==> config.mk <==
export PLATFORM = ihp-sg13g2
export DESIGN_NAME = lamp_sequencer_flat
export DESIGN_NICKNAME = d
export VERILOG_FILES = /design/src/rtl/lamp_sequencer_if.sv /design/src/rtl/lamp_sequencer.sv /design/src/flat_wrapper.sv
export SDC_FILE = /design/constraint.sdc
export NUM_CORES = 1
export LEC_CHECK = 0
export BUFFER_PORTS_ARGS = -buffer_cell sg13g2_buf_2
export CORE_ASPECT_RATIO = 0.8
export CORE_MARGIN = 22
export CORE_UTILIZATION = 58
export DETAILED_ROUTE_END_ITERATION = 8
export PLACE_DENSITY = 0.8
export SYNTH_ARGS = -nofsm -noshare
export SYNTH_HDL_FRONTEND = slang
export SYNTH_SLANG_ARGS = --single-unit
==> constraint.sdc <==
create_clock -name clk -period 1.58 [get_ports clk]
set_input_delay 0.316 -clock clk [delete_from_list [all_inputs] [get_ports clk]]
set_output_delay 0.316 -clock clk [all_outputs]
set_load 0.01 [all_outputs]
==> src/rtl/lamp_sequencer_if.sv <==
// Lamp-bar bundle: switch input toward the sequencer and lamp/status outputs back.
// master = switch/board side, slave = lamp_sequencer.
interface lamp_sequencer_if;
  localparam int unsigned N_LAMPS = 16;
  localparam int unsigned CNT_W   = 5;

  logic               flick;
  logic [N_LAMPS-1:0] lamps;
  logic [CNT_W-1:0]   count;
  logic               increase;
  logic               busy;

  modport master (output flick, input lamps, count, increase, busy);
  modport slave  (input flick, output lamps, count, increase, busy);
endinterface

==> src/rtl/lamp_sequencer.sv <==
// 16-lamp fill/drain sequencer: 0->16->5->10->0, one step per TICK_DIV cycles.
// Optional restart-during-drain feature enabled by defining LAMP_SEQ_KICKBACK_EN.
module lamp_sequencer #(
  parameter int unsigned TICK_DIV = 25_000_000,
  parameter int unsigned N_LAMPS  = 16
) (
  input  logic              clk,
  input  logic              rst,
  lamp_sequencer_if.slave   bus
);
  localparam int unsigned CNT_W = 5;
  localparam int unsigned PRE_W = (TICK_DIV > 1) ? $clog2(TICK_DIV) : 1;

  typedef enum logic [2:0] {
    IDLE   = 3'd0,
    UP_A   = 3'd1,
    DOWN_A = 3'd2,
    UP_B   = 3'd3,
    DOWN_B = 3'd4
  } state_t;

  state_t             state, state_nxt;
  logic [CNT_W-1:0]   count_r, count_nxt;
  logic [PRE_W-1:0]   pre, pre_nxt;
  logic               flick_q;
  logic               flick_edge;
  logic               step;
  logic               kick;
  logic [N_LAMPS-1:0] lamps_c;

  assign flick_edge = bus.flick & ~flick_q;
  assign step       = (pre == PRE_W'(TICK_DIV - 1));

`ifdef LAMP_SEQ_KICKBACK_EN
  assign kick = flick_edge;
`else
  assign kick = 1'b0;
`endif

  // flick_q resets high so a switch held on through reset is not seen as an edge
  always_ff @(posedge clk) begin
    if (rst) begin
      state   <= IDLE;
      count_r <= CNT_W'(0);
      pre     <= PRE_W'(0);
      flick_q <= 1'b1;
    end else begin
      state   <= state_nxt;
      count_r <= count_nxt;
      pre     <= pre_nxt;
      flick_q <= bus.flick;
    end
  end

  // Next-state, count and prescaler; boundaries are checked on the new count
  always_comb begin
    state_nxt = state;
    count_nxt = count_r;
    pre_nxt   = step ? PRE_W'(0) : pre + PRE_W'(1);
    unique case (state)
      IDLE: begin
        pre_nxt   = PRE_W'(0);
        count_nxt = CNT_W'(0);
        if (flick_edge) state_nxt = UP_A;
      end
      UP_A: begin
        if (step) begin
          if (count_r >= CNT_W'(N_LAMPS)) begin
            // already full after a kickback at the top: turn straight back down
            count_nxt = count_r - CNT_W'(1);
            state_nxt = DOWN_A;
          end else begin
            count_nxt = count_r + CNT_W'(1);
            if (count_nxt == CNT_W'(N_LAMPS)) state_nxt = DOWN_A;
          end
        end
      end
      DOWN_A: begin
        if (kick) begin
          state_nxt = UP_A;
          pre_nxt   = PRE_W'(0);
        end else if (step) begin
          count_nxt = count_r - CNT_W'(1);
          if (count_nxt == CNT_W'(5)) state_nxt = UP_B;
        end
      end
      UP_B: begin
        if (step) begin
          count_nxt = count_r + CNT_W'(1);
          if (count_nxt == CNT_W'(10)) state_nxt = DOWN_B;
        end
      end
      DOWN_B: begin
        if (kick) begin
          state_nxt = UP_A;
          pre_nxt   = PRE_W'(0);
        end else if (step) begin
          count_nxt = count_r - CNT_W'(1);
          if (count_nxt == CNT_W'(0)) state_nxt = IDLE;
        end
      end
      default: begin
        state_nxt = IDLE;
        count_nxt = CNT_W'(0);
        pre_nxt   = PRE_W'(0);
      end
    endcase
  end

  // Thermometer decode of the registered count
  always_comb begin
    lamps_c = '0;
    for (int i = 0; i < int'(N_LAMPS); i++) begin
      lamps_c[i] = (CNT_W'(i) < count_r);
    end
  end

  assign bus.lamps    = lamps_c;
  assign bus.count    = count_r;
  assign bus.increase = (state == UP_A) || (state == UP_B);
  assign bus.busy     = (state != IDLE);

endmodule

==> src/flat_wrapper.sv <==
// flat-port wrapper written by rule: the top's interface ports become plain ports
module lamp_sequencer_flat 
#(
  parameter int unsigned TICK_DIV = 25_000_000,
  parameter int unsigned N_LAMPS  = 16
)
  (clk, rst, bus_flick, bus_lamps, bus_count, bus_increase, bus_busy);
  lamp_sequencer_if bus_i ();
  input  logic clk;
  input  logic rst;
  input wire logic [$bits(bus_i.flick)-1:0] bus_flick;
  output wire logic [$bits(bus_i.lamps)-1:0] bus_lamps;
  output wire logic [$bits(bus_i.count)-1:0] bus_count;
  output wire logic [$bits(bus_i.increase)-1:0] bus_increase;
  output wire logic [$bits(bus_i.busy)-1:0] bus_busy;
  assign bus_i.flick = bus_flick;
  assign bus_lamps = bus_i.lamps;
  assign bus_count = bus_i.count;
  assign bus_increase = bus_i.increase;
  assign bus_busy = bus_i.busy;
  lamp_sequencer #(.TICK_DIV(TICK_DIV), .N_LAMPS(N_LAMPS)) u_core (.clk(clk), .rst(rst), .bus(bus_i));
endmodule
# Word-level counts from Yosys, hierarchy flattened
# Index checks and enable logic that the tools add are counted.
# totals
reg_bits,34
elab_cells,70
output_inout_bits,23
input_bits,3
# op_classes
reduce_logical,9
mux,16
addsub,3
magnitude_cmp,17
eq_ne,18
bitwise,3
# op_table
cell,n
less-than comparator 4 x 5 -> 1 bit (first input constant),8
two-way mux 3 bit,10
adder 25 x 1 -> 25 bit (second input constant),1
== test 25 bit (second input constant),1
less-than comparator 3 x 5 -> 1 bit (first input constant),4
two-way mux 5 bit,4
!= test 2 x 1 -> 1 bit (second input constant),9
case mux 3 bit (5 select lines),1
case mux 5 bit (3 select lines),1
less-than comparator 1 x 5 -> 1 bit (first input constant),2
less-than comparator 2 x 5 -> 1 bit (first input constant),2
AND reduction 9 bit,1
== test 3 x 2 -> 1 bit (second input constant),2
adder 5 x 1 -> 5 bit (second input constant),1
== test 5 x 3 -> 1 bit (second input constant),1
== test 5 x 4 -> 1 bit (second input constant),1
== test 5 bit (second input constant),1
greater-or-equal comparator 5 bit (second input constant),1
logical NOT 5 bit,1
subtractor 5 x 1 -> 5 bit (second input constant),1
OR reduction 4 bit,1
== test 3 x 1 -> 1 bit (second input constant),1
== test 3 bit (second input constant),1
logical NOT 3 bit,1
8 further kinds,9

# Depth between registers and ports, before layout
# Gate-level depths: netlist (run 1).
# depth
depth_word,6
ltp_mapped,8
depth_no_buf,7

# Worst setup path after synthesis (run 1)
# No wires, ideal clock.
# synth_path
kind,reg-to-reg
start,reg u_core.pre[0]
end,reg u_core.pre[22]
path_buffers,0
setup_time_ns,0.120
required_time_ns,1.460
t_arrival_ns,1.277
stages_incl_launch_ff,7
synth_period_minus_slack_ns,1.398
path_slack_ns,0.182
cell_sequence,dfrbpq_1 > and4_1 > nand4_1 > nor4_2 > nand4_1 > xor2_1 > nor2_2
# synth_between
elab_chain_cells,2
word_cells_on_any_way,3
cone_classes,1 x add/sub; 1 x eq/ne; 1 x reduce/logical
# synth_rtl
item,line_no,text
from (decl),lamp_sequencer.sv:24,"logic [PRE_W-1:0] pre, pre_nxt;"
from (signal assigned),lamp_sequencer.sv:50,pre <= pre_nxt;
branches (longest 2 deep; another with adder 25 x 1 -> 25 bit),-,
# Parallel ways; which one is timed is not known.
# A chain may end at the register's enable or synchronous reset.

# Worst setup path after layout (run 1)
# layout_path
start,reg u_core.pre[0]
end,reg u_core.pre[18]
# Same word-level chain as after synthesis.

==> out/qor.txt, run 1 <==
R2R Path Start: u_core.pre[0]
total track usage: 6.31%
Peak Freq: 681 MHz
# IOs: 26
WL/cell: 20.3 µm
Final Non-Filler Cells: 336
peak supply drop: 3510 µV
final worst slack: 111 ps
Max-slew headroom: 88.2%
worst slack, placed: 72.8 ps
clock skew: 5.29 ps
status: completed
gpl congestion: 0.493
Starting Density: 61.6%
largest cells by area after synthesis: dfrbpq_1 (45%), nor2_1 (6.6%), xor2_1 (5.4%)
Final min period: 1470 ps
max-fanout violation count: 0
Placed Cells incl. Taps: 321
Well Taps: 0
first-pass detailed-route iteration total: 4
Hold Path End: u_core.bus.count[0]
max_cap viols: 0
overall power: 0.00182 W
Metal4 routed WL: 84 µm
Worst Tran Pin Value: 297 ps
post-route setup TNS: 0 ps
Post-DRT Antenna Nets: 0
Worst-path clk slew: 40 ps
DR WL Metal3: 3.01 mm
Worst R2R End: u_core.pre[18]
post-synth top area share: 44.5%
die area: 0.0155 mm²
Yosys warning count: 1
CTS Buf Count: 9
critical path class: reg2reg
Avg Synthesized Cell Area: 14.7 µm²
Critical Path RT: 1680 ps
row count: 18
unrepaired setup endpoints after global routing: no
Leakage Power: 120 nW
hold_buf cts: 0
Core Box Area: 0.00607 mm²
CP max stage delay: 270 ps
total wire length: 6.82 mm
Synth Flop Type: dfrbpq_1
Slowest cell on crit path: nor4_2
WHS Path Cells: 2
crit path max fanout: 7
largest net degree at the start of global routing: 9
initial antenna violation count: 0
Clock Path Buffers: 2
final hold violation count: 0
critical path capture point type: register
Yosys cell types: 28
gr ovfl total: 0
Nets: 335
Final setup viols: 0
share of cells above drive strength 1: 12.2%
mapped cell area: 0.00374 mm²
# diodes: 0
clk sinks: 34
min-delay worst type: in2reg
Setup crit start kind: register
largest area contributor in the netlist: dfrbpq_1
min-delay src: rst
CTS tree: built
Final Max Tran Viols: 0
R2R setup slack: 110 ps
Post-CTS Setup Repair Bufs: 0
sequential share of the synthesized area: 44.5%
pwr dens: 408 mW/mm²
CP cell instances: and4_1, nand4_1, nor4_2, buf_1, nand3_1, xnor2_1, nor2_1
die height: 116 µm
Layout Area Growth over Synthesis: 18.9%
first-pass GRT wire length: 11.3 mm
Port-buffer cells: 25
Critical Path AT: 1570 ps
hold slack: 241 ps
chip width: 134 µm
#FFs+latches synth: 34
DRC viols: 0
H-tree levels: 3
vias in the first global route: 1935
Final period util: 93.0%
DRT iter0 DRCs: 100
via/cell ratio: 5.48
Cells after Synth: 254
cells on worst reg2reg path: 7
DR vias: 1840
CTS root buf: buf_4
Worst-Skew Late Latency: 220 ps
DP HPWL: 5.26 mm
Metal2 WL: 3.73 mm
==> routing by layer <==
| metal | vias up | share of wire [%] | global-route usage (%) |
|---|---|---|---|
| Metal3 | 18 | 44 | 10.1 |
| Metal4 | 0 | 1.2 | 0 |
| Metal1 | 1014 | - | - |
| Metal5 | - | 0 | 0 |
| Metal2 | 808 | 55 | 15.8 |
==> per-stage QoR <==
step / instance area [µm²] / util, %
floorplan: 3980 / -
global placement: 4280 / 70.4
detailed placement: 4280 / 70.4
CTS: 4440 / 73.1
global route: 4450 / 73.2
finish: 4450 / 73.2
==> critical path: cells and delay by family (launching register included) <==
family	cells	cell delay, ps
buffers and inverters	1	170
flip-flops	1	240
AND/OR/NAND/NOR	5	830
XOR/XNOR	1	110
==> cells by family (layout without fill, tap and decap cells) <==
group                     Yosys count  after routing  share of synthesized area, %
AOI/OAI and AO/OA                  39             39                          10.1
other                               1             34                         0.194
DFF                                34             34                          44.5
buffers and inverters              30             79                          5.24
and+or+nand+nor                   124            124                          29.9
xor gates and xnor gates           26             26                          10.1
==> power breakdown <==
part | switching (W) | total (W) | internal (W)
clock network | 0.000209 | 0.000429 | 0.000220
logic | 0.000130 | 0.000197 | 0.0000673
registers | 0.0000101 | 0.00119 | 0.00118
total | 0.000349 | 0.00182 | 0.00147
==> what timing repair did <==
action / CTS / global route
hold endpoints to repair: 0 / 0
setup endpoints to repair: 0 / 4
resized for setup: 0 / 2
==> worst max path at each step <==
stage / start / to / slack [ps] / cells past startpoint
floorplan: u_core.pre[0] / u_core.pre[22] / 180 / 6
global placement: u_core.pre[0] / u_core.pre[18] / 150 / 7
detailed placement: u_core.pre[0] / u_core.pre[18] / 70 / 7
CTS: u_core.pre[0] / u_core.pre[18] / 60 / 7
global route: u_core.pre[1] / u_core.state[0] / 9 / 6
finish: u_core.pre[0] / u_core.pre[18] / 110 / 7
==> area by class of cell <==
cell class | count | area (µm²)
Clock buffer | 9 | 131
Clock inverter | 6 | 32.7
Fill cell | 292 | 1630
Inverter | 15 | 81.6
Multi-Input combinational cell | 189 | 1880
Sequential cell | 34 | 1670
Tie cell | 34 | 247
Timing Repair Buffer | 49 | 410
==> synthesized netlist by cell type (5+ instances only) <==
master / instances
a21oi_1: 13
and2_1: 6
buf_1: 12
dfrbpq_1: 34
inv_1: 15
nand2_1: 21
nand2b_1: 7
nand3_1: 9
nand4_1: 11
nor2_1: 34
nor3_1: 8
nor4_1: 5
o21ai_1: 19
or2_1: 6
xnor2_1: 12
xor2_1: 14
==> flip-flops by register name (all words and copies together) (netlist names) <==
register and flops:
u_core.bus.count 5, u_core.state 3, u_core.pre 25, u_core.flick_q 1
==> placed cells by master (no fill, tap or decap), drive strengths merged <==
master / synthesis / routed
a21oi: 13 / 13
a221oi: 3 / 3
a22oi: 4 / 4
and2: 6 / 6
and3: 2 / 2
and4: 3 / 3
buf: 15 / 58
dfrbpq: 34 / 34
inv: 15 / 21
nand2: 21 / 21
nand2b: 7 / 7
nand3: 9 / 9
nand3b: 1 / 1
nand4: 11 / 11
nor2: 36 / 36
nor2b: 4 / 4
nor3: 8 / 8
nor4: 6 / 6
o21ai: 19 / 19
or2: 6 / 6
or3: 1 / 1
or4: 3 / 3
tiehi: 1 / 34
xnor2: 12 / 12
xor2: 14 / 14
Note: power is estimated with default switching activity, not from simulation.
==> run 2, diff against run 1 <==
--- a/config.mk
+++ b/config.mk
@@ -5,7 +5,7 @@
 export SDC_FILE = /design/constraint.sdc
 export NUM_CORES = 1
 export LEC_CHECK = 0
-export BUFFER_PORTS_ARGS = -buffer_cell sg13g2_buf_2
+export BUFFER_PORTS_ARGS = -buffer_cell sg13g2_buf_4
 export CORE_ASPECT_RATIO = 0.8
 export CORE_MARGIN = 22
 export CORE_UTILIZATION = 58
==> out/qor.txt, run 2 (synthesized netlist as in run 1, its figures left out) <==
Worst Tran Pin Value: 325 ps (+28.2 ps)
pwr dens: 397 mW/mm² (-2.7%)
Nets: 337 (+0.60%)
min-delay src: rst
Worst-path clk slew: 40 ps (about the same)
Setup crit start kind: register
clock skew: 4.86 ps (-0.432 ps)
Starting Density: 61.6% (unchanged)
Leakage Power: 113 nW (-5.9%)
total track usage: 6.31% (unchanged)
die area: 0.0155 mm² (unchanged)
CTS tree: built
peak supply drop: 3900 µV (+11%)
die height: 116 µm (unchanged)
share of cells above drive strength 1: 11.2% (-0.96 points)
first-pass GRT wire length: 11.2 mm (-0.19%)
DRT iter0 DRCs: 81 (-19%)
# IOs: 26 (unchanged)
Final Max Tran Viols: 0 (unchanged)
gr ovfl total: 0 (unchanged)
post-route setup TNS: 0 ps (unchanged)
final core utilization: 75.4% (+2.2 points)
row count: 18 (unchanged)
unrepaired setup endpoints after global routing: yes
Final setup viols: 0 (unchanged)
R2R Path Start: u_core.pre[0]
DR vias: 1869 (+1.6%)
R2R setup slack: 50 ps (-60 ps)
# resized after CTS: 0 (unchanged)
Post-CTS Setup Repair Bufs: 0 (unchanged)
initial antenna violation count: 0 (unchanged)
Port-buffer cells: 25 (unchanged)
Worst R2R End: u_core.state[0]
max_cap viols: 0 (unchanged)
CTS root buf: buf_4
cells on worst reg2reg path: 7 (unchanged)
hold_buf cts: 0 (unchanged)
Biggest register: u_core.pre
Core Box Area: 0.00607 mm² (unchanged)
H-tree levels: 3 (unchanged)
min-delay worst type: in2reg
Fillers: 295 (+1.0%)
max-fanout violation count: 0 (unchanged)
Worst-Skew Late Latency: 220 ps (about the same)
Post-DRT Antenna Nets: 0 (unchanged)
WL/cell: 20.1 µm (-0.97%)
Max-slew headroom: 87.0% (-1.1 points)
clk sinks: 34 (unchanged)
chip width: 134 µm (unchanged)
most frequent cells in the layout: nor2_1 (34), buf_4 (34), dfrbpq_1 (34), tiehi (34), buf_1 (25)
# diodes: 0 (unchanged)
final worst slack: 51.2 ps (-60.1 ps)
Well Taps: 0 (unchanged)
Critical Path RT: 1680 ps (about the same)
largest net degree at the start of global routing: 9 (unchanged)
design area: 0.00458 mm² (+3.0%)
Hold Path End: u_core.bus.count[1]
final hold violation count: 0 (unchanged)
first-pass detailed-route iteration total: 4 (unchanged)
max FFs per register: 25 (unchanged)
WHS Path Cells: 2 (unchanged)
critical path capture point type: register
total wire length: 6.80 mm (-0.38%)
vias in the first global route: 1914 (-1.1%)
CTS Buf Count: 9 (unchanged)
worst slack, placed: 68.8 ps (-3.97 ps)
dpl cell area: 0.00439 mm² (+2.6%)
status: completed
critical path class: reg2reg
DP HPWL: 5.39 mm (+2.5%)
Critical Path AT: 1630 ps (+60 ps)
Final period util: 96.8% (+3.8 points)
Peak Freq: 654 MHz (-3.9%)
DRC viols: 0 (unchanged)
via/cell ratio: 5.53 (+0.98%)
Layout Area Growth over Synthesis: 22.5%
gpl congestion: 0.493 (about the same)
Final min period: 1530 ps (+60.1 ps)
crit path max fanout: 6 (-1)
Clock Path Buffers: 2 (unchanged)
-- run 2: cell count changes in the layout (fill, tap and decap cells not counted), sizes merged --
cell	delta
buf	+2
-- run 2: worst max path at each step --
stage / depth (start not counted) / slack, ps / endpoint / startpoint
6_report: 7 / 50 / u_core.state[0] / u_core.pre[0]
5_1_grt: 7 / -20 / u_core.state[0] / u_core.pre[0]
4_1_cts: 7 / 30 / u_core.state[0] / u_core.pre[0]
3_5_place_dp: 7 / 70 / u_core.pre[18] / u_core.pre[1]
3_3_place_gp: 7 / 110 / u_core.pre[18] / u_core.pre[1]
2_1_floorplan: 6 / 180 / u_core.pre[22] / u_core.pre[0]
-- run 2: routing by layer --
| metal | track usage [%] | vias to the layer above | wire [µm] |
|---|---|---|---|
| Metal1 | - | 1018 | - |
| Metal2 | 15.3 | 820 | 3620 |
| Metal3 | 10.4 | 31 | 3090 |
| Metal4 | 0 | 0 | 83 |
| Metal5 | 0 | - | 0 |
-- run 2: stage by stage --
step | std cells | hold slack [ps] | total power (W)
after CTS | 334 | 221 | 0.00183
after floorplan | 287 | 295 | 0.00133
final | 338 | 232 | 0.00182
after global placement | 319 | 332 | 0.00140
after global routing | 338 | 219 | 0.00188
after detailed placement | 319 | 337 | 0.00141
-- run 2: area by class of cell --
type,instances,area (µm²),share of cell area [%]
Multi-Input combinational cell,189,1870,40.9
Sequential cell,34,1670,36.3
Timing Repair Buffer,51,553,12.1
Tie cell,34,247,5.38
Clock buffer,9,131,2.85
Inverter,15,81.6,1.78
Clock inverter,6,32.7,0.713
-- run 2: worst max-delay path, cell delays in order (launching register included) --
cell and delay (ps):
dfrbpq_1 190, buf_1 130, nand4_1 190, nor2_1 160, and4_1 250, nor2_1 170, or4_1 240, a21oi_1 70
-- run 2: where the power goes --
| part | total (W) | switching, W | internal, W |
|---|---|---|---|
| sequential | 0.00119 | 0.00000995 | 0.00118 |
| combinational | 0.000209 | 0.000132 | 0.0000767 |
| clock | 0.000422 | 0.000202 | 0.000220 |
==> run 3, diff against run 2 <==
--- a/config.mk
+++ b/config.mk
@@ -6,11 +6,12 @@
 export NUM_CORES = 1
 export LEC_CHECK = 0
 export BUFFER_PORTS_ARGS = -buffer_cell sg13g2_buf_4
-export CORE_ASPECT_RATIO = 0.8
+export CORE_ASPECT_RATIO = 1.5
 export CORE_MARGIN = 22
 export CORE_UTILIZATION = 58
 export DETAILED_ROUTE_END_ITERATION = 8
 export PLACE_DENSITY = 0.8
+export SKIP_CTS_REPAIR_TIMING = 1
 export SYNTH_ARGS = -nofsm -noshare
 export SYNTH_HDL_FRONTEND = slang
 export SYNTH_SLANG_ARGS = --single-unit
==> out/qor.txt, run 3 (synthesized netlist as in run 1, its figures left out) <==
CTS root buf: buf_4
first-pass GRT wire length: 10.8 mm (-3.8%)
first-pass detailed-route iteration total: 4 (unchanged)
Core Box Area: 0.00617 mm² (+1.6%)
max FFs per register: 25 (unchanged)
DRC viols: 0 (unchanged)
Starting Density: 60.6% (-0.94 points)
cells on worst reg2reg path: 6 (-1)
CP max stage delay: 310 ps (+60 ps)
die height: 142 µm (+23%)
Peak Freq: 688 MHz (+5.2%)
post-route setup TNS: 0 ps (unchanged)
min-delay worst type: in2reg
Worst-Skew Late Latency: 220 ps (about the same)
most frequent cells in the layout: nor2_1 (34), buf_4 (34), dfrbpq_1 (34), tiehi (34)
hold slack: 233 ps (+1.23 ps)
status: completed
initial antenna violation count: 0 (unchanged)
Worst Tran Pin Value: 281 ps (-44.7 ps)
max_cap viols: 0 (unchanged)
Nets: 331 (-1.8%)
total wire length: 6.85 mm (+0.82%)
Final period util: 92.0% (-4.7 points)
Worst-path clk slew: 40 ps (about the same)
# diodes: 0 (unchanged)
chip width: 110 µm (-18%)
final hold violation count: 0 (unchanged)
share of cells above drive strength 1: 12.3% (+1.1 points)
unrepaired setup endpoints after global routing: no
Clock Path Buffers: 2 (unchanged)
CP cell instances: nand4_1, nor4_1, and4_1, nor2_1, or4_1, a21oi_1
total track usage: 6.36% (+0.060 points)
Critical Path RT: 1680 ps (about the same)
critical path class: reg2reg
clk sinks: 34 (unchanged)
gpl congestion: 0.522 (+5.7%)
crit path max fanout: 8 (+2)
peak supply drop: 4480 µV (+15%)
CTS Buf Count: 9 (unchanged)
Layout Area Growth over Synthesis: 21.5%
Fillers: 289 (-2.0%)
gr ovfl total: 0 (unchanged)
Port-buffer cells: 25 (unchanged)
critical path capture point type: register
H-tree levels: 3 (unchanged)
Final setup viols: 0 (unchanged)
# IOs: 26 (unchanged)
Setup crit start kind: register
Max-slew headroom: 88.8% (+1.8 points)
die area: 0.0156 mm² (+0.65%)
DR vias: 1939 (+3.7%)
Final min period: 1450 ps (-75.0 ps)
Post-DRT Antenna Nets: 0 (unchanged)
Slowest cell on crit path: and4_1
via/cell ratio: 5.84 (+5.6%)
pwr dens: 400 mW/mm² (+0.62%)
area of the multi-input gates: 0.00187 mm² (unchanged)
Well Taps: 0 (unchanged)
CTS tree: built
Critical Path AT: 1550 ps (-80 ps)
WHS Path Cells: 2 (unchanged)
Leakage Power: 124 nW (+9.4%)
DRT iter0 DRCs: 134 (+65%)
vias in the first global route: 1779 (-7.1%)
row count: 25 (+7)
Final Max Tran Viols: 0 (unchanged)
largest net degree at the start of global routing: 9 (unchanged)
max-fanout violation count: 0 (unchanged)
Register Area: 0.00167 mm² (unchanged)
DP HPWL: 5.46 mm (+1.3%)
Biggest register: u_core.pre
clock skew: 4.75 ps (-0.118 ps)
WL/cell: 20.6 µm (+2.6%)
[run 3: layout make-up]
| class | count | share of cell area, % |
|---|---|---|
| inverter | 15 | 1.80 |
| timing repair buffer | 45 | 11.3 |
| multi-input combinational | 189 | 41.2 |
| clock buffer | 9 | 2.87 |
| clock inverter | 6 | 0.719 |
| sequential | 34 | 36.6 |
| tie | 34 | 5.43 |
[run 3: final timing paths]
path	startpoint	endpoint	slack (ps)
worst max-delay path	u_core.pre[12]	u_core.state[0]	130
worst max register to register	u_core.pre[12]	u_core.state[0]	130
worst min register to register	u_core.pre[0]	u_core.pre[0]	330
worst min-delay path	rst	u_core.bus.count[1]	230
[run 3: metal layers]
layer / wire length (µm) / global-route usage [%] / share of wire, % / vias up
Metal5: 0 / 0 / 0 / -
Metal4: 443 / 0 / 6.5 / 0
Metal3: 2470 / 7.96 / 36 / 67
Metal2: 3940 / 19.2 / 58 / 870
Metal1: - / - / - / 1002
[run 3: metrics by stage]
step                cells  utilization [%]  instance area, µm²  worst slack (ps)  total power (W)
floorplan             287                -                3980               182          0.00133
finish                332             73.7                4550               126          0.00182
global placement      315             70.8                4370               165          0.00140
CTS                   330             73.4                4530              91.1          0.00183
global route          332             73.7                4550              15.4          0.00189
detailed placement    315             70.8                4370               109          0.00140
[run 3: critical path: cells and delay by family, from the launching register on]
family / cells / cell delay, ps
and+or+nand+nor: 5 / 1040
AOI/OAI and AO/OA: 1 / 60
DFF: 1 / 220
[run 3: power breakdown]
group	internal [W]	switching [W]
combinational	0.0000775	0.000123
clock	0.000220	0.000204
sequential	0.00118	0.0000122
total	0.00148	0.000339
